===== config.mk =====
export PLATFORM = asap7
export DESIGN_NAME = alu_control_seq_flat
export DESIGN_NICKNAME = d
export VERILOG_FILES = /design/src/rtl/alu_ctrl_pkg.sv /design/src/rtl/alu_control_seq_if.sv /design/src/rtl/alu_op_decode.sv /design/src/rtl/alu_control_seq.sv /design/src/flat_wrapper.sv
export SDC_FILE = /design/constraint.sdc
export NUM_CORES = 1
export LEC_CHECK = 0
export BUFFER_PORTS_ARGS = -buffer_cell BUFx2_ASAP7_75t_R
export CAP_MARGIN = 20
export CORE_ASPECT_RATIO = 1.1
export CORE_MARGIN = 1
export CORE_UTILIZATION = 45
export CORNER = BC
export DETAILED_ROUTE_END_ITERATION = 8
export PLACE_DENSITY = 0.66
export SYNTH_ARGS = -nofsm -noshare
export SYNTH_HDL_FRONTEND = slang
export SYNTH_SLANG_ARGS = --single-unit

===== constraint.sdc =====
# times in ps, capacitances in fF
create_clock -name Clock -period 210 [get_ports Clock]
set_input_delay 21 -clock Clock [delete_from_list [all_inputs] [get_ports Clock]]
set_output_delay 21 -clock Clock [all_outputs]
set_load 3 [all_outputs]

===== src/rtl/alu_ctrl_pkg.sv =====
// Shared encodings, operation selects and FSM states
// for the registered ALU control decoder.
package alu_ctrl_pkg;

   localparam logic [1:0] ALUOP_MEM = 2'b00;
   localparam logic [1:0] ALUOP_BR  = 2'b01;
   localparam logic [1:0] ALUOP_R   = 2'b10;
   localparam logic [1:0] ALUOP_I   = 2'b11;

   localparam logic [3:0] OP_AND = 4'b0000;
   localparam logic [3:0] OP_SLT = 4'b0001;
   localparam logic [3:0] OP_OR  = 4'b0010;
   localparam logic [3:0] OP_XOR = 4'b0011;
   localparam logic [3:0] OP_ADD = 4'b0100;
   localparam logic [3:0] OP_SLL = 4'b0110;
   localparam logic [3:0] OP_SRA = 4'b0111;
   localparam logic [3:0] OP_MUL = 4'b1000;
   localparam logic [3:0] OP_DIV = 4'b1001;
   localparam logic [3:0] OP_SUB = 4'b1100;

   typedef enum logic {IDLE, MC_WAIT} state_t;

   function automatic logic is_multicycle(input logic [3:0] op);
      return (op == OP_MUL) || (op == OP_DIV);
   endfunction

endpackage


===== src/rtl/alu_control_seq_if.sv =====
// Decode-request and op-delivery handshake bundle
// between decode stage, ALU control and execute stage.
interface alu_control_seq_if #(
   parameter int OPW    = 4,
   parameter int FUNCTW = 2,
   parameter int SELW   = 4
);
   logic              in_valid;
   logic              in_ready;
   logic [1:0]        ALUOp;
   logic [OPW-1:0]    OPCode;
   logic [FUNCTW-1:0] FUNCT;
   logic              out_valid;
   logic              out_ready;
   logic [SELW-1:0]   Operacioni;
   logic              Illegal;
   logic              MCStart;
   logic              Busy;

   modport master (
      output in_valid, ALUOp, OPCode, FUNCT, out_ready,
      input  in_ready, out_valid, Operacioni, Illegal,
      input  MCStart, Busy
   );

   modport slave (
      input  in_valid, ALUOp, OPCode, FUNCT, out_ready,
      output in_ready, out_valid, Operacioni, Illegal,
      output MCStart, Busy
   );
endinterface


===== src/rtl/alu_op_decode.sv =====
// Combinational ALUOp/OPCode/FUNCT to ALU select decode,
// flagging undecodable and multi-cycle codes.
module alu_op_decode
   import alu_ctrl_pkg::*;
#(
   parameter int OPW    = 4,
   parameter int FUNCTW = 2
) (
   input  logic [1:0]        alu_op,
   input  logic [OPW-1:0]    opcode,
   input  logic [FUNCTW-1:0] funct,
   output logic [3:0]        op,
   output logic              illegal,
   output logic              multicycle
);

   logic oc0, oc1, oc2, oc3, oc9, oc10, oc11;
   logic f0, f1, f2;

   assign oc0  = opcode == OPW'(0);
   assign oc1  = opcode == OPW'(1);
   assign oc2  = opcode == OPW'(2);
   assign oc3  = opcode == OPW'(3);
   assign oc9  = opcode == OPW'(9);
   assign oc10 = opcode == OPW'(10);
   assign oc11 = opcode == OPW'(11);
   assign f0   = funct == FUNCTW'(0);
   assign f1   = funct == FUNCTW'(1);
   assign f2   = funct == FUNCTW'(2);

   always_comb begin
      op      = OP_AND;
      illegal = 1'b0;
      unique case (alu_op)
         ALUOP_MEM: op = OP_ADD;
         ALUOP_BR:  op = OP_SUB;
         ALUOP_R: begin
            illegal = 1'b1;
            unique case (1'b1)
               oc0 && f0: {op, illegal} = {OP_AND, 1'b0};
               oc0 && f1: {op, illegal} = {OP_OR,  1'b0};
               oc0 && f2: {op, illegal} = {OP_XOR, 1'b0};
               oc1 && f0: {op, illegal} = {OP_ADD, 1'b0};
               oc1 && f1: {op, illegal} = {OP_SUB, 1'b0};
               oc2 && f0: {op, illegal} = {OP_SLL, 1'b0};
               oc2 && f1: {op, illegal} = {OP_SRA, 1'b0};
               oc3 && f0: {op, illegal} = {OP_MUL, 1'b0};
               oc3 && f1: {op, illegal} = {OP_DIV, 1'b0};
               default: ;
            endcase
         end
         ALUOP_I: begin
            illegal = 1'b1;
            unique case (1'b1)
               oc9:  {op, illegal} = {OP_ADD, 1'b0};
               oc10: {op, illegal} = {OP_SUB, 1'b0};
               oc11: {op, illegal} = {OP_SLT, 1'b0};
               default: ;
            endcase
         end
         default: ;
      endcase
   end

   assign multicycle = is_multicycle(op);

endmodule


===== src/rtl/alu_control_seq.sv =====
// Registered ALU control: one-entry valid/ready op register
// plus a wait FSM that stalls decode during MUL/DIV.
module alu_control_seq
   import alu_ctrl_pkg::*;
#(
   parameter int OPW       = 4,
   parameter int FUNCTW    = 2,
   parameter int SELW      = 4,
   parameter int MC_CYCLES = 8
) (
   input logic         Clock,
   input logic         Reset,
   alu_control_seq_if.slave bus
);

   state_t          state, state_n;
   logic [7:0]      cnt, cnt_n;
   logic            vld_q, ill_q;
   logic [SELW-1:0] op_q;
   logic [3:0]      dec_op;
   logic            dec_ill, dec_mc;
   logic            held_mc, accept, consume, mc_go;

   alu_op_decode #(
      .OPW    (OPW),
      .FUNCTW (FUNCTW)
   ) u_dec (
      .alu_op     (bus.ALUOp),
      .opcode     (bus.OPCode),
      .funct      (bus.FUNCT),
      .op         (dec_op),
      .illegal    (dec_ill),
      .multicycle (dec_mc)
   );

   assign held_mc = vld_q && is_multicycle(op_q[3:0]);
   assign consume = vld_q && bus.out_ready;
   assign mc_go   = !Reset && (state == IDLE) && consume && held_mc;
   assign accept  = bus.in_valid && bus.in_ready;

   always_ff @(posedge Clock) begin
      if (Reset) begin
         state <= IDLE;
         cnt   <= 8'd0;
      end else begin
         state <= state_n;
         cnt   <= cnt_n;
      end
   end

   always_comb begin
      state_n = state;
      cnt_n   = cnt;
      unique case (state)
         IDLE: begin
            if (mc_go) begin
               state_n = MC_WAIT;
               cnt_n   = 8'(MC_CYCLES - 1);
            end
         end
         MC_WAIT: begin
            cnt_n = cnt - 8'd1;
            if (cnt == 8'd1) state_n = IDLE;
         end
         default: state_n = IDLE;
      endcase
   end

   // a held MUL/DIV must leave alone, so no pass-through of out_ready
   always_comb begin
      bus.in_ready = !Reset && (state == IDLE) &&
                     (!vld_q || (bus.out_ready && !held_mc));
      bus.MCStart  = mc_go;
      bus.Busy     = (state == MC_WAIT);
   end

   always_ff @(posedge Clock) begin
      if (Reset) begin
         vld_q <= 1'b0;
         op_q  <= '0;
         ill_q <= 1'b0;
      end else if (accept) begin
         vld_q <= 1'b1;
         op_q  <= SELW'(dec_op);
         ill_q <= dec_ill;
      end else if (consume) begin
         vld_q <= 1'b0;
      end
   end

   assign bus.out_valid  = vld_q;
   assign bus.Operacioni = op_q;
   assign bus.Illegal    = ill_q;

   logic unused;
   assign unused = dec_mc;

endmodule

===== src/flat_wrapper.sv =====
// flat-port wrapper written by rule: the top's interface ports become plain ports
module alu_control_seq_flat import alu_ctrl_pkg::*;
#(
   parameter int OPW       = 4,
   parameter int FUNCTW    = 2,
   parameter int SELW      = 4,
   parameter int MC_CYCLES = 8
)
  (Clock, Reset, bus_in_valid, bus_ALUOp, bus_OPCode, bus_FUNCT, bus_out_ready, bus_in_ready, bus_out_valid, bus_Operacioni, bus_Illegal, bus_MCStart, bus_Busy);
  alu_control_seq_if #(.OPW(OPW), .FUNCTW(FUNCTW), .SELW(SELW)) bus_i ();
  input logic Clock;
  input logic Reset;
  input wire logic [$bits(bus_i.in_valid)-1:0] bus_in_valid;
  input wire logic [$bits(bus_i.ALUOp)-1:0] bus_ALUOp;
  input wire logic [$bits(bus_i.OPCode)-1:0] bus_OPCode;
  input wire logic [$bits(bus_i.FUNCT)-1:0] bus_FUNCT;
  input wire logic [$bits(bus_i.out_ready)-1:0] bus_out_ready;
  output wire logic [$bits(bus_i.in_ready)-1:0] bus_in_ready;
  output wire logic [$bits(bus_i.out_valid)-1:0] bus_out_valid;
  output wire logic [$bits(bus_i.Operacioni)-1:0] bus_Operacioni;
  output wire logic [$bits(bus_i.Illegal)-1:0] bus_Illegal;
  output wire logic [$bits(bus_i.MCStart)-1:0] bus_MCStart;
  output wire logic [$bits(bus_i.Busy)-1:0] bus_Busy;
  assign bus_i.in_valid = bus_in_valid;
  assign bus_i.ALUOp = bus_ALUOp;
  assign bus_i.OPCode = bus_OPCode;
  assign bus_i.FUNCT = bus_FUNCT;
  assign bus_i.out_ready = bus_out_ready;
  assign bus_in_ready = bus_i.in_ready;
  assign bus_out_valid = bus_i.out_valid;
  assign bus_Operacioni = bus_i.Operacioni;
  assign bus_Illegal = bus_i.Illegal;
  assign bus_MCStart = bus_i.MCStart;
  assign bus_Busy = bus_i.Busy;
  alu_control_seq #(.OPW(OPW), .FUNCTW(FUNCTW), .SELW(SELW), .MC_CYCLES(MC_CYCLES)) u_core (.Clock(Clock), .Reset(Reset), .bus(bus_i));
endmodule

# ---- Word level (Yosys, flattened, before mapping)
# Cells that the tools add are included.
dict set report totals {
  out_inout_bits 9
  inputBits 12
  ff_bits 15
  wordCells 63
}
dict set report classes {
  n_addsub 1
  n_bitwise 1
  n_reduce_logical 28
  muxes 13
  n_eq_ne 15
}
# cell count
set op_table {}
lappend op_table {{case mux 4 bit (8 select lines)} 1}
lappend op_table {{equality test 4 bit (second input constant)} 5}
lappend op_table {{logical AND 1 bit} 17}
lappend op_table {{case mux 4 bit (4 select lines)} 1}
lappend op_table {{case mux 8 bit (2 select lines)} 1}
lappend op_table {{case mux 4 bit (3 select lines)} 1}
lappend op_table {{OR reduction 9 bit} 1}
lappend op_table {{equality test 4 x 2 -> 1 bit (second input constant)} 2}
lappend op_table {{equality test 8 x 1 -> 1 bit (second input constant)} 1}
lappend op_table {{two-way mux 8 bit} 1}
lappend op_table {{subtractor 8 x 1 -> 8 bit (second input constant)} 1}
lappend op_table {{equality test 2 bit (second input constant)} 3}
lappend op_table {{two-way mux 1 bit} 6}
lappend op_table {{equality test 2 x 1 -> 1 bit (second input constant)} 2}
lappend op_table {{equality test 4 x 1 -> 1 bit (second input constant)} 1}
lappend op_table {{zero test 2 bit} 2}
lappend op_table {{zero test 4 bit} 1}
lappend op_table {{case mux 1 bit (2 select lines)} 2}
lappend op_table {{zero test 1 bit} 3}
lappend op_table {{OR reduction 3 bit} 1}
lappend op_table {{logical OR 1 bit} 2}
lappend op_table {{!= test 2 bit (second input constant)} 1}
lappend op_table {{nonzero test 2 bit} 1}
lappend op_table {{inverter 1 bit} 1}

# ---- Longest topological paths before layout
# Gate-level depths: netlist of run 1.
dict set report depth {
  ltp_word 9
  mapped_depth 7
  depth_no_buf 5
}

# ---- Modules after synthesis
# A second synthesis of run 1 with hierarchy kept.
dict set report hier_totals {
  cells_unflattened 131
  area_unflattened_um2 15.367
}
# mod area_each_um2 seq_area_each_um2 cells_per_inst instances
set by_module_without_submodules {}
lappend by_module_without_submodules {alu_control_seq 12.131 4.374 96 1}
lappend by_module_without_submodules {alu_op_decode 3.237 0.000 35 1}

# ---- Worst setup path after synthesis of run 1
# OpenSTA, ideal clock, no wires.
dict set report synth_path {
  kind {register to register}
  startpoint {register u_core.op_q[2] (netlist: u_core.bus.Operacioni[2])}
  endpoint {register u_core.cnt[1]}
  arrival_ps 143.3
  path_buffers 1
  path_stages_with_launch 7
  period_less_slack_ps 158.5
  setup_ps 15.2
  required_time_ps 194.8
  slack_ps 51.5
  path_cell_list {DFFHQNx1 > AND2x2 > AND5x2 > BUFx6f > NOR2x2 > OAI21x1 > AND3x2}
}
dict set report synth_between {
  elab_chain_len 5
  word_cells_on_any_way 6
  cone_classes {eq/ne (3); reduce/logical (3)}
}
# item line
set synth_rtl {}
lappend synth_rtl {{start, declared} alu_control_seq.sv:19} ;# logic [SELW-1:0] op_q;
lappend synth_rtl {{start signal, assigned} alu_control_seq.sv:84} ;# op_q <= SELW'(dec_op);
lappend synth_rtl {{equality test 4 bit} alu_ctrl_pkg.sv:24} ;# return (op == OP_MUL) || (op == OP_DIV);
lappend synth_rtl {{logical OR 1 bit (*)} alu_ctrl_pkg.sv:24}
lappend synth_rtl {{logical AND 1 bit (*)} alu_control_seq.sv:36} ;# assign held_mc = vld_q && is_multicycle(op_q[3:0]);
lappend synth_rtl {{logical AND 1 bit (*)} alu_control_seq.sv:38} ;# assign mc_go = !Reset && (state == IDLE) && consume && held_mc;
lappend synth_rtl {{named net bus_MCStart} flat_wrapper.sv:22} ;# output wire logic [$bits(bus_i.MCStart)-1:0] bus_MCStart;
lappend synth_rtl {{!= test 2 bit (no source line) (*)} -}
lappend synth_rtl {{end signal, assigned} alu_control_seq.sv:47} ;# cnt <= cnt_n;
lappend synth_rtl {{end, declared} alu_control_seq.sv:17} ;# logic [7:0] cnt, cnt_n;
# Mark *: on every way through the listed nets, which the timed path passes. The rest lies on a longest branch.
# A chain may end at the register's enable or synchronous reset.

# ---- Worst setup path in the final report of run 1
dict set report layout_path {
  startpoint {register u_core.state (netlist: u_core.bus.Busy)}
  endpoint {output bus_in_ready}
}
dict set report layout_between {
  elab_chain_len 3
}
# item line
set layout_rtl {}
lappend layout_rtl {{start, declared} alu_control_seq.sv:16} ;# state_t state, state_n;
lappend layout_rtl {{start signal, assigned} alu_control_seq.sv:46} ;# state <= state_n;
lappend layout_rtl {{inverter 1 bit} alu_control_seq.sv:71} ;# bus.in_ready = !Reset && (state == IDLE) &&
lappend layout_rtl {{logical AND 1 bit (2 in a row)} alu_control_seq.sv:71}
lappend layout_rtl {{end, declared} flat_wrapper.sv:18} ;# output wire logic [$bits(bus_i.in_ready)-1:0] bus_in_ready;
# Every way passes these cells.

==> out/metrics.cfg, run 1 <==
[timing]
tns_ps=0
setup_ws_ps=19.3
setup_violations=0
worst_pin_slew_ps=64.4
slew_headroom_pct=79.9
fin_crit_ps=191
rsz0062_at_grt=no
finalHoldViolCount=0
clock_skew_ps=2.01
period_share_pct=90.8
clock.fmax_mhz=5240
drv_slew=0

[detailed_routing]
final_antenna_net_count=0
vias_per_cell=5.68
routed_wl_um=228
drtIter0Drc=10
drt_pre_antenna_iters=2
wire_per_inst_um=1.36
vias=954
drc_errors=0

[yosys]
post-synth-top-area-cell=DFFHQNx1
synth_comb_area_leader=simple AND/OR/NAND/NOR gates
ys_ff_latch=15
synth.yosys.seq_area_share_pct=31.1
synth_xor_area_share_pct=3.42
yosys_warnings=1
netlist_instances=107
synth_top_area_share_pct=31.1
synth_cell_types=31
synth_simple_gate_area_share_pct=32.5
synthTopCellsByArea=DFFHQNx1, AOI211x1, INVx1
synth_area_sq_um=14.1
synthFlopType=DFFHQNx1
yosys-top-cells-count=DFFHQNx1, INVx1, OR3x1
synth_adder_area_share_pct=0
async_reset_ff_share_pct=0
syn_area_per_cell_sq_um=0.131
synth-compound-area-share_pct=21.0
syn_nets=119

[hold_path]
hp-class=in -> reg

[cts]
root_buffer=BUFx2
h-tree-depth=1
cts_tree=built
clock_path_buffers=2
numCtsBuffers=3
clk_latency_ps=31
cts_resized=0
clkSinkCount=15
clk_pin_slew_ps=20
cts_hold_buffers=0
postCtsSetupBuffers=0

[die]
initial_core_util_pct=46.8
row_count=21
dieArea_sq_um=57.6
die_w_um=7.33
fp.coreArea_sq_um=30.0
boundaryPins=21
fp.dieH_um=7.86

[placed_design]
place.gp.congestion=0.487
hpwl_um=191
placed_cell_area_sq_um=16.0
port_buffers=20
post-place-ws_ps=45.4

[layout]
fin_util_pct=54.2
nNetsFinal=139
diodes=0
drive_gt1_share_pct=42.1
area_growth_pct=15.7
multi_input_area_sq_um=7.99
nFillCells=168
final_cell_area_sq_um=16.3
seqCellArea_sq_um=4.37

[grt]
gr-usage-m2_pct=9.67
grt_pass1_wl_um=396
use_m3_pct=12.2
busiest_layer=M3
grt_use_m4_pct=1.66
grt_max_degree=11
grt_overflow=0
grt_pass1_vias=1002
grt_use_total_pct=5.53

[critical_path]
worst_ep_arrival_time_ps=170
end_kind=output port
criticalPathCategory=reg -> out
reg2reg_slack_ps=45
critical_path_required_ps=189
start_kind=register
path_max_fanout=6

[outcome]
status=finished clean

[power_and_ir_drop]
ir_worst_vdd_mv=5.58
leakage_uw=0.00983
cellPowerDensity_nw_per_um2=13500

[flow_run]
maxCapViolCount=0

==> kinds of logic after synthesis <==
| logic type | after synthesis |
|---|---|
| buffers and inverters | 22 |
| AO/OA/AOI/OAI | 23 |
| XOR/XNOR | 3 |
| flip-flops | 15 |
| AND/OR/NAND/NOR | 44 |
==> routing by layer <==
metal  wire (um)  share of wire, %  vias up
M6             0                 0        0
M2            75                33      500
M7             0                 0        -
M5            13               5.7        0
M3           125                55       32
M1             -                 -      408
M4            13               5.7       14
==> where the power goes <==
part	switching (uW)	total (uW)	internal, uW
logic	24.1	45.5	21.4
registers	2.86	114	112
clock network	34.4	59.8	25.4
total	61.3	220	158
==> through the flow <==
step / instances / hold WS, ps / total power (uW)
finish: 168 / 10.5 / 220
global route: 168 / 10.7 / 226
CTS: 168 / 10.1 / 221
detailed placement: 164 / 40.3 / 165
global placement: 164 / 40.5 / 164
floorplan: 107 / 28.1 / 153
==> worst max-delay path, cell delays in order (launching register included) <==
cell,delay (ps)
DFFHQNx1,65
AND3x2,34
AND2x2,20
BUFx2,18
==> final timing paths <==
| check | from | to | cells after the start |
|---|---|---|---|
| worst max register to register | u_core.bus.Busy | u_core.bus.Illegal | 4 |
| worst min register to register | u_core.bus.Illegal | u_core.bus.Illegal | 1 |
| worst min-delay path | bus_out_ready | u_core.bus.out_valid | 3 |
| worst max-delay path | u_core.bus.Busy | bus_in_ready | 3 |
==> state kept, by name (all words and copies together), names as in the netlist <==
register and count:
u_core.bus.Busy 1, u_core.cnt 8, u_core.bus.out_valid 1, u_core.bus.Operacioni 4, u_core.bus.Illegal 1
==> placed cells by master (no fill, tap or decap), types with 3 or more instances in the layout <==
cell type | Yosys | final
BUFx2 | 1 | 24
INVx1 | 15 | 15
DFFHQNx1 | 15 | 15
OR3x1 | 7 | 7
NAND2x1 | 6 | 6
OA21x2 | 6 | 6
AOI211x1 | 5 | 5
AND4x1 | 5 | 5
AOI21x1 | 5 | 5
AND2x2 | 4 | 4
NOR2x1 | 4 | 4
AND3x1 | 4 | 4
OA211x2 | 4 | 4
OR3x2 | 3 | 3
XNOR2x2 | 3 | 3
==> area by class of cell <==
cell class / count / share of cell area, %
Clock buffer: 4 / 1.79
Inverter: 17 / 5.65
Multi-Input combinational cell: 70 / 49.1
Sequential cell: 15 / 26.9
Tap cell: 42 / 7.53
Timing Repair Buffer: 20 / 8.97
Power figures use the tool's default switching activity.
==> run 2: changes to the inputs <==
--- a/config.mk
+++ b/config.mk
@@ -8,11 +8,10 @@
 export BUFFER_PORTS_ARGS = -buffer_cell BUFx2_ASAP7_75t_R
 export CAP_MARGIN = 20
 export CORE_ASPECT_RATIO = 1.1
-export CORE_MARGIN = 1
 export CORE_UTILIZATION = 45
 export CORNER = BC
 export DETAILED_ROUTE_END_ITERATION = 8
-export PLACE_DENSITY = 0.66
+export PLACE_DENSITY = 0.65
 export SYNTH_ARGS = -nofsm -noshare
 export SYNTH_HDL_FRONTEND = slang
 export SYNTH_SLANG_ARGS = --single-unit
==> constraint.sdc (replaced) <==
# times in ps, capacitances in fF
create_clock -name Clock -period 243 [get_ports Clock]
set_input_delay 24.3 -clock Clock [delete_from_list [all_inputs] [get_ports Clock]]
set_output_delay 24.3 -clock Clock [all_outputs]
set_load 3 [all_outputs]
==> run 2 against run 1 <==
Effect of this change: via count is 0.63% higher; die area stayed put; highest routed layer unchanged; critical path depth stayed put; cell area is 0.99% higher; clock skew is 0.65 ps higher; critical endpoint unchanged; core utilization is 0.53 points higher; cell count stayed put; sequential power is 13% lower.
==> out/metrics.cfg, run 2 (same netlist as run 1, synthesis figures left out) <==
[power_and_ir_drop]
total_power_uw=214  ; -2.5%
ir_worst_vdd_mv=6.36  ; +14%
cellPowerDensity_nw_per_um2=13000  ; -3.5%
leakage_uw=0.0100  ; +1.9%

[cts]
cts_resized=0  ; unchanged
clkSinkCount=15  ; unchanged
root_buffer=BUFx2
numCtsBuffers=3  ; unchanged
postCtsSetupBuffers=0  ; unchanged
h-tree-depth=1  ; unchanged
clock_path_buffers=2  ; unchanged
clk_pin_slew_ps=20  ; about the same
clk_latency_ps=32  ; about the same
cts_tree=built
cts_hold_buffers=0  ; unchanged

[layout]
seqCellArea_sq_um=4.37  ; unchanged
mostFrequentLayoutCells=BUFx2, INVx1, DFFHQNx1
nFillCells=187  ; +11%
area_growth_pct=16.8
final_cell_area_sq_um=16.4  ; +0.99%
final_common_cell=BUFx2
diodes=0  ; unchanged
top_register=u_core.cnt
largest_reg_flops=8  ; unchanged
multi_input_area_sq_um=7.99  ; unchanged
nNetsFinal=139  ; unchanged
drive_gt1_share_pct=42.1  ; unchanged

[placed_design]
place.gp.congestion=0.483  ; -0.78%
hpwl_um=192  ; +0.26%
port_buffers=20  ; unchanged
placed_cell_area_sq_um=16.0  ; unchanged

[hold_path]
hp-class=in -> reg

[timing]
worst_pin_slew_ps=64.1  ; -0.320 ps
finalHoldViolCount=0  ; unchanged
tns_ps=0  ; unchanged
rsz0062_at_grt=no
slew_headroom_pct=80.0  ; +0.10 points
clock.fmax_mhz=5140
clock_skew_ps=2.66  ; +0.654 ps
drv_slew=0  ; unchanged
setup_violations=0  ; unchanged
period_share_pct=80.0
fin_crit_ps=194

[critical_path]
path_max_fanout=6  ; unchanged
critical_path_required_ps=219  ; +30 ps
start_kind=register
end_kind=output port
worst_ep_arrival_time_ps=170  ; about the same
criticalPathCategory=reg -> out

[grt]
grt_overflow=0  ; unchanged
grt_pass1_vias=980  ; -2.2%
grt_pass1_wl_um=383  ; -3.3%
grt_max_degree=11  ; unchanged
grt_use_total_pct=5.26  ; -0.27 points

[die]
initial_core_util_pct=46.8  ; unchanged
fp.coreArea_sq_um=30.0  ; unchanged
die_w_um=7.33  ; unchanged
boundaryPins=21  ; unchanged
fp.dieH_um=7.86  ; unchanged
dieArea_sq_um=57.6  ; unchanged
row_count=21  ; unchanged

[detailed_routing]
final_antenna_net_count=0  ; unchanged
drtIter0Drc=11  ; +1
wire_per_inst_um=1.35  ; -0.44%
drc_errors=0  ; unchanged
drt_pre_antenna_iters=2  ; unchanged
vias_per_cell=5.71  ; +0.63%
vias=960  ; +0.63%
routed_wl_um=227  ; -0.44%

[flow_run]
maxCapViolCount=0  ; unchanged

[outcome]
status=finished clean

-- run 2: cell count changes in the layout (fill, tap and decap cells not counted) --
cell	change
BUFx12	+1
BUFx2	-1
-- run 2: final cells by class --
class	count	area share, %
repair buffers	20	8.88
inverters	17	5.60
multi-input cells	70	48.7
clock buffers	4	2.75
flip-flops and latches	15	26.6
well taps	42	7.46
-- run 2: layer usage --
| layer | GRT usage (%) | wire length [um] | vias up |
|---|---|---|---|
| M5 | 2.72 | 9 | 0 |
| M1 | - | - | 408 |
| M4 | 1.81 | 14 | 11 |
| M6 | 0 | 0 | 0 |
| M3 | 11.9 | 120 | 37 |
| M7 | 0 | 0 | - |
| M2 | 9.07 | 81 | 504 |
-- run 2: critical path, cell delays in order, from the launching register on --
cell	delay, ps
DFFHQNx1	65
AND3x2	35
AND2x2	20
BUFx2	18
-- run 2: final timing paths --
check	from	endpoint	slack, ps	cells past startpoint
min reg2reg	u_core.bus.Illegal	u_core.bus.Illegal	41	1
max reg2reg	u_core.bus.Busy	u_core.bus.Illegal	79	4
max	u_core.bus.Busy	bus_in_ready	49	3
min	bus_out_ready	u_core.bus.out_valid	12	3
-- run 2: power breakdown --
group	leakage, uW	internal [uW]	switching (uW)
sequential	0.00246	96.3	2.43
clock	0.000359	44.3	31.7
combinational	0.00720	18.5	20.9
total	0.0100	159	55.0
-- run 2: metrics by stage --
| stage | worst slack, ps | utilization (%) | cells | hold slack, ps |
|---|---|---|---|---|
| 2_1_floorplan | 84.5 | - | 107 | 31.4 |
| 3_3_place_gp | 78.5 | 53.2 | 164 | 40.4 |
| 3_5_place_dp | 76.3 | 53.2 | 164 | 41.2 |
| 4_1_cts | 48.2 | 54.7 | 168 | 12.4 |
| 5_1_grt | 44.0 | 54.7 | 168 | 12.2 |
| 6_report | 48.6 | 54.7 | 168 | 12.3 |
==> run 3: changes to the inputs <==
==> constraint.sdc (replaced) <==
# times in ps, capacitances in fF
create_clock -name Clock -period 180 [get_ports Clock]
set_input_delay 18 -clock Clock [delete_from_list [all_inputs] [get_ports Clock]]
set_output_delay 18 -clock Clock [all_outputs]
set_load 3 [all_outputs]
==> run 3 against run 2 <==
Effect of this change: clock power fell by 9.2%; clock skew barely moved; critical path depth rose by 1; combinational power rose by 44%; largest power group unchanged.
==> out/metrics.cfg, run 3 (same netlist as run 1, synthesis figures left out) <==
[outcome]
status=finished clean

[die]
fp.dieH_um=7.86  ; unchanged
boundaryPins=21  ; unchanged
dieArea_sq_um=57.6  ; unchanged
die_w_um=7.33  ; unchanged
initial_core_util_pct=46.8  ; unchanged
row_count=21  ; unchanged
fp.coreArea_sq_um=30.0  ; unchanged

[flow_run]
maxCapViolCount=0  ; unchanged

[cts]
clk_latency_ps=32  ; about the same
cts_tree=built
root_buffer=BUFx2
clk_pin_slew_ps=20  ; about the same
clkSinkCount=15  ; unchanged
h-tree-depth=1  ; unchanged
cts_hold_buffers=0  ; unchanged
clock_path_buffers=2  ; unchanged
numCtsBuffers=3  ; unchanged

[timing]
rsz0062_at_grt=no
finalHoldViolCount=0  ; unchanged
clock_skew_ps=2.65  ; -0.00955 ps
tns_ps=0  ; unchanged
drv_slew=0  ; unchanged
fin_crit_ps=172
period_share_pct=95.8
setup_violations=0  ; unchanged
worst_pin_slew_ps=38.9  ; -25.2 ps
clock.fmax_mhz=5800
slew_headroom_pct=87.8  ; +7.9 points

[grt]
grt_pass1_vias=1042  ; +6.3%
grt_max_degree=10  ; -1
grt_overflow=0  ; unchanged
grt_use_total_pct=5.79  ; +0.53 points
grt_pass1_wl_um=425  ; +11%

[layout]
final_common_cell=BUFx2
drive_gt1_share_pct=46.7  ; +4.6 points
diodes=0  ; unchanged
largest_reg_flops=8  ; unchanged
final_cell_area_sq_um=17.1  ; +4.3%
mostFrequentLayoutCells=BUFx2, INVx1, DFFHQNx1
final_cells=177  ; +5.4%
nNetsFinal=148  ; +6.5%
top_register=u_core.cnt
area_growth_pct=21.8

[power_and_ir_drop]
total_power_uw=259  ; +21%
leakage_uw=0.0111  ; +11%
ir_worst_vdd_mv=6.86  ; +8.0%
cellPowerDensity_nw_per_um2=15100  ; +16%

[hold_path]
hp-class=in -> reg

[placed_design]
port_buffers=20  ; unchanged
placed_cell_area_sq_um=16.1  ; +1.1%
hpwl_um=204  ; +6.5%
place_inst=166  ; +1.2%
place.gp.congestion=0.489  ; +1.2%

[critical_path]
critical_path_required_ps=162  ; -57 ps
criticalPathCategory=reg -> out
start_kind=register
path_max_fanout=3  ; -3
end_kind=output port
worst_ep_arrival_time_ps=154  ; -16 ps

[detailed_routing]
drtIter0Drc=16  ; +5
routed_wl_um=250  ; +10%
drc_errors=0  ; unchanged
drt_pre_antenna_iters=2  ; unchanged
vias=982  ; +2.3%
vias_per_cell=5.55  ; -2.9%
final_antenna_net_count=0  ; unchanged
wire_per_inst_um=1.41  ; +4.5%

run 3: path summary, 6_finish.rpt:
kind	slack, ps	to	cells after the start	start
worst min register to register	40	u_core.bus.Illegal	1	u_core.bus.Illegal
worst min-delay path	8	u_core.bus.out_valid	3	bus_in_valid
worst max register to register	18	u_core.cnt[4]	6	u_core.bus.Busy
worst max-delay path	8	bus_in_ready	4	u_core.bus.out_valid
run 3: metal layers:
metal,GRT usage (%),wire length (um),up-vias
M7,0,0,-
M6,0,0,0
M5,3.25,12,0
M4,1.73,13,11
M3,13.0,139,25
M2,10.1,84,520
M1,-,-,426
run 3: critical path, stage by stage (launching register included):
cell and delay [ps]:
DFFHQNx1 45, OR2x2 19, AND3x2 24, AND2x4 17
BUFx2 17
run 3: through the flow:
step / util (%) / setup slack (ps) / hold WS (ps)
finish: 57.0 / 7.57 / 8.14
global placement: 53.8 / 19.8 / 40.5
floorplan: - / 21.5 / 25.1
detailed placement: 53.8 / 18.4 / 40.1
CTS: 55.1 / 0.945 / 5.54
global route: 57.0 / 2.60 / 7.63
run 3: area by class of cell:
| type | instances | area [sq um] |
|---|---|---|
| clock buffer | 4 | 0.292 |
| fill | 197 | 12.9 |
| inverter | 17 | 0.919 |
| multi-input combinational | 70 | 8.05 |
| sequential | 15 | 4.39 |
| tap | 42 | 1.22 |
| timing repair buffer | 29 | 2.25 |
run 3: power breakdown:
group	total, uW	internal (uW)	switching [uW]
clock	69.0	29.6	39.3
sequential	133	130	2.90
combinational	56.8	27.2	29.5
total	259	187	71.8
run 3: repair_timing:
action / 4_1_cts / 5_1_grt
resized for setup: 1 / 1
endpoints found under the setup margin: 2 / 2
pin swaps: 0 / 2
setup buffers: 1 / 6
